===== config.mk =====
export PLATFORM = ihp-sg13g2
export DESIGN_NAME = pipe_stage_skid
export DESIGN_NICKNAME = d
export VERILOG_FILES = /design/src/rtl/pipe_pkg.sv /design/src/rtl/pipe_entry.sv /design/src/rtl/pipe_stage_skid.sv
export SDC_FILE = /design/constraint.sdc
export NUM_CORES = 1
export LEC_CHECK = 0
export ABC_AREA = 0
export BUFFER_PORTS_ARGS = -buffer_cell sg13g2_buf_2
export CORE_ASPECT_RATIO = 2
export CORE_UTILIZATION = 45
export DETAILED_ROUTE_END_ITERATION = 16
export PLACE_DENSITY = 0.65
export SYNTH_ARGS = -nofsm -noshare
export SYNTH_HDL_FRONTEND = slang
export SYNTH_SLANG_ARGS = --single-unit

===== constraint.sdc =====
create_clock -name clk -period 2.38 [get_ports clk]
set_input_delay 0.238 -clock clk [delete_from_list [all_inputs] [get_ports clk]]
set_output_delay 0.238 -clock clk [all_outputs]
set_load 0.1 [all_outputs]

===== src/rtl/pipe_pkg.sv =====
`default_nettype none
// ============================================================================
// Module   : pipe_pkg
// Purpose  : Shared types and helpers for the skid-buffered pipeline stage.
//            Holds the stage state encoding, the default thread-tag width
//            and a saturating counter add.
// Revision : 1.0  initial release
// ============================================================================
package pipe_pkg;

   // Stage occupancy state; the encoding doubles as the occupancy count
   typedef enum logic [1:0] {
      ST_EMPTY = 2'd0,
      ST_ONE   = 2'd1,
      ST_TWO   = 2'd2
   } stage_state_e;

   localparam int DEF_THREAD_W = 2;

   // Add inc to cur and clamp the result at max_val
   function automatic logic [31:0] sat_add(input logic [31:0] cur,
                                           input logic [31:0] inc,
                                           input logic [31:0] max_val);
      logic [32:0] sum;
      sum = {1'b0, cur} + {1'b0, inc};
      if (sum > {1'b0, max_val}) begin
         return max_val;
      end
      return sum[31:0];
   endfunction

endpackage
`default_nettype wire


===== src/rtl/pipe_entry.sv =====
`default_nettype none
// ============================================================================
// Module   : pipe_entry
// Purpose  : One storage slot of the stage: valid bit, payload and thread
//            tag. Load captures a new beat and sets valid; clear drops
//            valid but leaves the payload untouched. match flags a valid
//            entry whose tag equals match_thread.
// Revision : 1.0  initial release
// ============================================================================
module pipe_entry
   import pipe_pkg::*;
#(
   parameter int                DATA_W   = 64,
   parameter int                THREAD_W = DEF_THREAD_W,
   parameter logic [DATA_W-1:0] RST_VAL  = '0
) (
   input  logic                clk,
   input  logic                reset,
   input  logic                load,
   input  logic                clear,
   input  logic [DATA_W-1:0]   ld_data,
   input  logic [THREAD_W-1:0] ld_thread,
   input  logic [THREAD_W-1:0] match_thread,
   output logic                valid,
   output logic [DATA_W-1:0]   data,
   output logic [THREAD_W-1:0] thread,
   output logic                match
);

   logic                valid_q,  valid_d;
   logic [DATA_W-1:0]   data_q,   data_d;
   logic [THREAD_W-1:0] thread_q, thread_d;

   // Next-state: load wins over clear; payload only moves on load
   always_comb begin
      valid_d  = valid_q;
      data_d   = data_q;
      thread_d = thread_q;
      if (load) begin
         valid_d  = 1'b1;
         data_d   = ld_data;
         thread_d = ld_thread;
      end else if (clear) begin
         valid_d  = 1'b0;
      end
   end

   // Slot registers with asynchronous active-low reset
   always_ff @(posedge clk or negedge reset) begin
      if (!reset) begin
         valid_q  <= 1'b0;
         data_q   <= RST_VAL;
         thread_q <= '0;
      end else begin
         valid_q  <= valid_d;
         data_q   <= data_d;
         thread_q <= thread_d;
      end
   end

   assign valid  = valid_q;
   assign data   = data_q;
   assign thread = thread_q;
   assign match  = valid_q & (thread_q == match_thread);

endmodule
`default_nettype wire


===== src/rtl/pipe_stage_skid.sv =====
`default_nettype none
// ============================================================================
// Module   : pipe_stage_skid
// Purpose  : Generic valid/ready pipeline stage register with a 2-entry
//            skid buffer (head + skid) so in_ready is a flop. Supports a
//            global flush and a thread-selective squash.
//            Optional macro PIPE_STAGE_PERF_EN adds stall_cnt / kill_cnt.
// Revision : 1.0  initial release
// ============================================================================
module pipe_stage_skid
   import pipe_pkg::*;
#(
   parameter int                DATA_W   = 64,
   parameter int                THREAD_W = DEF_THREAD_W,
   parameter logic [DATA_W-1:0] RST_VAL  = '0
) (
   input  logic                clk,
   input  logic                reset,
   input  logic                in_valid,
   output logic                in_ready,
   input  logic [DATA_W-1:0]   in_data,
   input  logic [THREAD_W-1:0] in_thread,
   output logic                out_valid,
   input  logic                out_ready,
   output logic [DATA_W-1:0]   out_data,
   output logic [THREAD_W-1:0] out_thread,
   input  logic                flush,
   input  logic                squash_en,
   input  logic [THREAD_W-1:0] squash_thread,
   output logic [1:0]          occupancy
`ifdef PIPE_STAGE_PERF_EN
   ,
   output logic [31:0]         stall_cnt,
   output logic [15:0]         kill_cnt
`endif
);

   logic                head_valid, skid_valid;
   logic [DATA_W-1:0]   head_data,  skid_data;
   logic [THREAD_W-1:0] head_thread, skid_thread;
   logic                head_match, skid_match;

   logic                accept, drain, squash_act, in_match;
   logic                head_rem, skid_rem;
   logic                head_keep, skid_keep, in_keep;
   logic                head_load, head_clear, skid_load, skid_clear;
   logic                head_next, skid_next;
   logic [DATA_W-1:0]   head_ld_data;
   logic [THREAD_W-1:0] head_ld_thread;

   logic                in_ready_q, in_ready_d;
   stage_state_e        state_q, state_d;

   // Work out which beats survive this edge and where each one lands.
   // Survivors in order: held head, held skid, incoming beat (at most two).
   always_comb begin
      accept     = in_valid & in_ready_q;
      drain      = head_valid & out_ready;
      squash_act = squash_en & ~flush;
      in_match   = (in_thread == squash_thread);

      // Entries still held after the drain completes
      head_rem   = head_valid & ~drain;
      skid_rem   = skid_valid;

      // Flush kills everything; squash kills tag matches among the remainder
      head_keep  = head_rem & ~flush & ~(squash_act & head_match);
      skid_keep  = skid_rem & ~flush & ~(squash_act & skid_match);
      in_keep    = accept   & ~flush & ~(squash_act & in_match);

      // Head: hold if its beat survives, else take the oldest other survivor
      head_load      = ~head_keep & (skid_keep | in_keep);
      head_clear     = ~head_keep & ~skid_keep & ~in_keep;
      head_ld_data   = skid_keep ? skid_data   : in_data;
      head_ld_thread = skid_keep ? skid_thread : in_thread;

      // Skid: hold if both held beats survive, take the incoming beat when
      // exactly one held beat survives, otherwise empty
      skid_load  = (head_keep ^ skid_keep) & in_keep;
      skid_clear = ~(head_keep & skid_keep) & ~skid_load;

      head_next  = head_keep | skid_keep | in_keep;
      skid_next  = (head_keep & skid_keep) | skid_load;

      if (head_next && skid_next) begin
         state_d = ST_TWO;
      end else if (head_next) begin
         state_d = ST_ONE;
      end else begin
         state_d = ST_EMPTY;
      end
      in_ready_d = (state_d != ST_TWO);
   end

   // Stage state and registered upstream ready
   always_ff @(posedge clk or negedge reset) begin
      if (!reset) begin
         state_q    <= ST_EMPTY;
         in_ready_q <= 1'b1;
      end else begin
         state_q    <= state_d;
         in_ready_q <= in_ready_d;
      end
   end

   pipe_entry #(
      .DATA_W   (DATA_W),
      .THREAD_W (THREAD_W),
      .RST_VAL  (RST_VAL)
   ) u_head (
      .clk          (clk),
      .reset        (reset),
      .load         (head_load),
      .clear        (head_clear),
      .ld_data      (head_ld_data),
      .ld_thread    (head_ld_thread),
      .match_thread (squash_thread),
      .valid        (head_valid),
      .data         (head_data),
      .thread       (head_thread),
      .match        (head_match)
   );

   pipe_entry #(
      .DATA_W   (DATA_W),
      .THREAD_W (THREAD_W),
      .RST_VAL  (RST_VAL)
   ) u_skid (
      .clk          (clk),
      .reset        (reset),
      .load         (skid_load),
      .clear        (skid_clear),
      .ld_data      (in_data),
      .ld_thread    (in_thread),
      .match_thread (squash_thread),
      .valid        (skid_valid),
      .data         (skid_data),
      .thread       (skid_thread),
      .match        (skid_match)
   );

   assign in_ready   = in_ready_q;
   assign out_valid  = head_valid;
   assign out_data   = head_data;
   assign out_thread = head_thread;
   assign occupancy  = state_q;

`ifdef PIPE_STAGE_PERF_EN
   logic [31:0] stall_cnt_q, stall_cnt_d;
   logic [15:0] kill_cnt_q,  kill_cnt_d;
   logic [1:0]  kill_inc;
   logic        stall_hit;

   // Count stalled cycles and beats destroyed by flush or squash
   always_comb begin
      stall_hit   = head_valid & ~out_ready;
      kill_inc    = {1'b0, head_rem & ~head_keep}
                  + {1'b0, skid_rem & ~skid_keep}
                  + {1'b0, accept   & ~in_keep};
      stall_cnt_d = sat_add(stall_cnt_q, {31'd0, stall_hit}, 32'hFFFF_FFFF);
      kill_cnt_d  = 16'(sat_add({16'd0, kill_cnt_q}, {30'd0, kill_inc},
                                32'h0000_FFFF));
   end

   // Saturating performance counters
   always_ff @(posedge clk or negedge reset) begin
      if (!reset) begin
         stall_cnt_q <= '0;
         kill_cnt_q  <= '0;
      end else begin
         stall_cnt_q <= stall_cnt_d;
         kill_cnt_q  <= kill_cnt_d;
      end
   end

   assign stall_cnt = stall_cnt_q;
   assign kill_cnt  = kill_cnt_q;
`endif

endmodule
`default_nettype wire

==> impl_metrics.tcl, run 1 <==
set metrics [dict create \
    crit_arrival_ps 1930 \
    grt_pass1_vias 4378 \
    grt_pass1_wl_um 31500 \
    hold_ws_ps 72.77 \
    layout.nets 694 \
    critical_path_required_ps 2620 \
    routed_wl_um 20450 \
    slew_viol_final 0 \
    io_buffers 143 \
    tightest_slew_ps 353.9 \
    rsz0062_at_grt "false" \
    globalplace.congestion 0.5194 \
    violations "max-fanout violations" \
    drive_above_1_share 0.3365 \
    yosys_warnings 1 \
    yosys.cell_types.count 23 \
    combPwrFrac 0.177 \
    root_buffer "buf_8" \
    wl_per_cell_um 32.61 \
    core_area_mm2 0.02494 \
    clockBufferDepth 3 \
    die_area_mm2 0.03819 \
    ant_nets 0 \
    reg2reg_depth 7 \
    finalPower_mw 8.278 \
    start_util 0.4544 \
    cts.clk_slew.worst_paths_ps 30 \
    switching_power_mw 2.010 \
    fin_crit_sh 0.7100 \
    die_y_um 259.4 \
    finalSetupViolCount 0 \
    post-dp-hpwl_um 15660 \
    path_max_fanout 8 \
    cts_hold_buf 0 \
    holdPathStages 2 \
    rows 59 \
    cts.sinks 137 \
    synthCells 395 \
    syn_nets 469 \
    crit_cells 7 \
    synth_area_mm2 0.01133 \
    cpPeakStageDelay_ps 270 \
    synth_seq_cells 137 \
    cts_tree "built" \
    cp_slowest_cell "buf_1" \
    final_hold_viol_count 0 \
    final_common_cell "mux2_1" \
    drc 0 \
    drv_fanout 1 \
    syn_area_per_cell_um2 28.69 \
    cp-end-kind "flip-flop" \
    crit_chain "xnor2_1 -> nand3b_1 -> a22oi_1 -> nand2b_1 -> buf_2 -> buf_1 -> mux2_1" \
    antenna_found_initial 0 \
    htreeDepth 5 \
    final_cell_mix "192 x mux2_1, 156 x buf_2, 137 x dfrbpq_1, 42 x buf_1, 33 x buf_8" \
    critical_path.top_delay_family "buffers and inverters" \
    hold_class "in2reg" \
    critPathKind "reg2reg" \
    p_seq_frac 0.481 \
    ir_drop_v 0.007797 \
    fmax_ghz 0.5918 \
    syn_to_final_growth_pct 23.05 \
    drv_cap 0 \
    status "finished, violations left" \
    ctsResizeCount 0 \
    fin_setup_tns_ps 0 \
    p_int_mw 6.267 \
    min_period_ps 1690 \
    clock_power_share 0.342 \
    grt_max_degree 17 \
    diodes 0 \
    die_x_um 147.2 \
    via_count 3787 \
    n_tap_cell 0 \
    worst-path-buf-inv 2 \
    power_per_cell_area_mw_per_mm2 593.6 \
    first_iter_violations 163 \
    clkLatencyLatePin_ps 360 \
    cts_buffers 49 \
    relSlewSlack 0.8588 \
    io_pins 144 \
    fillers 1271 \
    first_pass_iters 4 \
    p_leak_nw 805.4 \
    start_kind "flip-flop" \
    post-cts-setup-buffers 0 \
    sw_frac_of_total 0.2428 \
    grtUsageTotal 0.07370 \
    clock-skew-final_ps 10.28 \
    via_per_inst 6.040 \
    synth_seq_area_share 0.5922 \
    grt_overflow 0 \
]
synthesized netlist by cell type, drive strengths merged:
cell,n,area [um^2]
and2,2,18.14
inv,4,21.77
nor2b,1,9.072
nand2,5,36.29
or2,2,18.14
nand2b,1,9.072
nand4,1,10.89
o21ai,1,9.072
nor2,5,36.29
a21oi,1,9.072
xor2,2,29.03
dfrbpq,137,6711
xnor2,5,72.58
and3,1,12.70
buf,24,660.4
mux2,198,3603
nand3b,2,25.40
a221oi,2,29.03
a22oi,1,10.85
per-stage QoR:
step                      instances  utilization  instance area [um^2]  worst slack (ps)
after global routing            627       0.5591                 13950             551.7
after CTS                       627       0.5591                 13950             677.5
after floorplan                 395            -                 11330             900.2
after detailed placement        569       0.4968                 12390             543.7
after global placement          569       0.4968                 12390             608.7
final                           627       0.5591                 13950             690.2
power groups by stage:
stage          Sequential [mW]  Clock, mW  Combinational, mW
4_1_cts                   3.99       2.86               1.48
3_5_place_dp              4.00          0               1.48
2_1_floorplan             4.72          0              0.412
5_1_grt                   4.03       2.99               1.53
3_3_place_gp              3.99          0               1.45
6_report                  3.98       2.83               1.47
kinds of logic after synthesis:
logic type / share of synthesized area
compound gates: 0.005120
xor+xnor: 0.008966
buf+inv: 0.06020
flops: 0.5922
mux: 0.3180
simple gates: 0.01553
layer usage:
layer / GRT usage / vias up / wire length [um]
Metal1: - / 1986 / -
Metal2: 0.1831 / 1770 / 10850
Metal3: 0.1176 / 31 / 9423
Metal4: 0.0005857 / 0 / 175
Metal5: 0 / - / 0
worst paths after layout:
| kind | startpoint | to | slack [ps] |
|---|---|---|---|
| min | in_data[44] | u_skid.data[44]$_DFFE_PN0P_ | 70 |
| max reg2reg | u_skid.thread[0]$_DFFE_PN0P_ | u_head.data[59]$_DFFE_PN0P_ | 690 |
| min reg2reg | u_head.data[33]$_DFFE_PN0P_ | u_head.data[33]$_DFFE_PN0P_ | 310 |
| min in group asynchronous | reset | u_skid.data[14]$_DFFE_PN0P_ | 290 |
| max in group asynchronous | reset | u_skid.data[62]$_DFFE_PN0P_ | 1540 |
| max | u_skid.thread[0]$_DFFE_PN0P_ | u_head.data[59]$_DFFE_PN0P_ | 690 |
layout make-up:
cell class	instances	area, um^2	share of cell area
Sequential cell	137	6711	0.4813
Clock buffer	49	1504	0.1079
Multi-Input combinational cell	230	3939	0.2825
Clock inverter	9	48.99	0.003513
Timing Repair Buffer	198	1720	0.1233
Inverter	4	21.77	0.001561
registers in the layout (all words and copies together), names as in the netlist:
| name | flops |
|---|---|
| occupancy | 2 |
| in_ready | 1 |
| u_skid.thread | 2 |
| u_head.data | 64 |
| u_head.thread | 2 |
| u_skid.valid | 1 |
| u_head.valid | 1 |
| u_skid.data | 64 |
Note: power is estimated with default switching activity, not from simulation.
==> inputs of run 2 (changes only) <==
PLACE_DENSITY = 0.68   (was 0.65)
clock period = 1.35 ns   (was 2.38 ns; I/O delays follow)
==> impl_metrics.tcl, run 2 (synthesized netlist as in run 1, its figures left out) <==
set metrics [dict create \
    critical_path.top_delay_family "buffers and inverters" \
    via_count 4083 \
    relSlewSlack 0.9052 \
    n_tap_cell 0 \
    crit_top_cell "buf_1" \
    grt_pass1_wl_um 32770 \
    first_pass_iters 4 \
    crit_chain "dlygate4sd3_1 -> buf_2 -> xnor2_1 -> nand4_1 -> buf_1 -> and2_1 -> o21ai_1 -> buf_4 -> buf_1 -> mux2_1" \
    p_leak_nw 730.2 \
    postPlaceCellArea_mm2 0.01275 \
    cts.sinks 137 \
    die_y_um 259.4 \
    globalplace.congestion 0.5574 \
    die_area_mm2 0.03819 \
    post-dp-hpwl_um 15310 \
    min_period_ps 1361 \
    gr-usage-metal2 0.1940 \
    syn_to_final_growth_pct 40.78 \
    cts_tree "built" \
    clock-skew-final_ps 11.49 \
    hold_class "in2async" \
    die_x_um 147.2 \
    rows 59 \
    io_pins 144 \
    busiest_layer "Metal2" \
    diodes 0 \
    layout.nets 794 \
    setup_slack_ps -10.58 \
    routed_wl_um 21300 \
    ant_nets 0 \
    tightest_slew_ps 237.7 \
    htreeDepth 5 \
    cts.clk_slew.worst_paths_ps 20 \
    cts_buffers 49 \
    finalSetupViolCount 4 \
    final_hold_viol_count 0 \
    start_kind "input port" \
    grt_max_degree 17 \
    wl_per_cell_um 29.26 \
    multi_input_area_mm2 0.003952 \
    cp_slowest_cell "dlygate4sd3_1" \
    core_area_mm2 0.02494 \
    hold_ws_ps 60.45 \
    root_buffer "buf_8" \
    path_max_fanout 6 \
    finalPower_mw 14.87 \
    grt_pass1_vias 4640 \
    cp-end-kind "flip-flop" \
    clkLatencyLatePin_ps 370 \
    start_util 0.4544 \
    grtUsageTotal 0.07588 \
    power_per_cell_area_mw_per_mm2 932.0 \
    fillers 1128 \
    grt_use_metal4 0 \
    critical_path_required_ps 1590 \
    drv_fanout 1 \
    clockBufferDepth 3 \
    via_per_inst 5.609 \
    critPathKind "in2reg" \
    grt_overflow 0 \
    seqCellArea_mm2 0.006719 \
    slew_viol_final 0 \
    status "finished, violations left" \
    final_cell_mix "192 x mux2_1, 154 x buf_2, 133 x dfrbpq_1, 66 x dlygate4sd3_1, 53 x buf_8" \
    io_buffers 143 \
    rsz0062_at_grt "true" \
    fmax_ghz 0.7350 \
    violations "max-fanout violations, negative setup slack" \
    first_iter_violations 123 \
    ir_drop_v 0.01443 \
    antenna_found_initial 0 \
    drc 0 \
    metal3_usage 0.1173 \
    cpPeakStageDelay_ps 360 \
    design_area_mm2 0.01595 \
    drv_cap 0 \
    fin_crit_sh 1.008 \
    final_common_cell "mux2_1" \
    crit_arrival_ps 1600 \
    drive_above_1_share 0.3475 \
    worst-path-buf-inv 5 \
]
[run 2: changes by cell type in the layout (fill, tap and decap cells not counted), sizes merged]
| cell | change |
|---|---|
| dlygate4sd3 | +66 |
| buf | +35 |
[run 2: worst paths after layout]
| kind | depth (start not counted) | startpoint | end | slack (ps) |
|---|---|---|---|---|
| hold / removal | 1 | reset | u_head.data[38]$_DFFE_PN0P_ | 60 |
| max in group asynchronous | 3 | reset | u_head.data[28]$_DFFE_PN0P_ | 820 |
| setup reg to reg | 8 | u_skid.thread[1]$_DFFE_PN0P_ | u_head.data[28]$_DFFE_PN0P_ | 30 |
| hold reg to reg | 1 | u_head.data[20]$_DFFE_PN0P_ | u_head.data[20]$_DFFE_PN0P_ | 310 |
| setup / recovery | 10 | in_thread[1] | u_skid.data[14]$_DFFE_PN0P_ | -10 |
| min in group clk | 5 | in_valid | occupancy[0]$_DFF_PN0_ | 180 |
[run 2: power by group]
part	switching (mW)	total, mW	internal [mW]
logic	1.81	2.84	1.02
registers	0.324	7.03	6.71
clock network	1.46	5.00	3.53
total	3.60	14.9	11.3
[run 2: what timing repair did]
item	in CTS	in global routing
hold buffers	66	0
pin swaps	2	8
hold endpoints to repair	66	0
setup buffers	6	19
resized for setup	5	42
gates cloned	0	0
setup endpoints to repair	72	131
[run 2: final cells by class]
cell class,count,area share
clock inverters,9,0.003071
inverters,4,0.001478
multi-input cells,230,0.2477
flip-flops and latches,137,0.4211
clock buffers,50,0.09473
repair buffers,298,0.2319
[run 2: per-layer routing]
layer   wire length (um)  vias up  share of wire
Metal3              9412       36           0.44
Metal2             11730     1844           0.55
Metal4               163        0         0.0077
Metal1                 -     2203              -
Metal5                 0        -              0
[run 2: through the flow]
step                      setup TNS, ps  worst slack [ps]  std cells    util
final                            -22.71            -10.58        728  0.6396
after global routing              -4893            -77.98        728  0.6396
after CTS                        -273.8            -21.85        711  0.6201
after detailed placement          -2219            -78.02        580  0.5111
after global placement           -772.6            -35.15        580  0.5111
after floorplan                       0             2.234        395       -
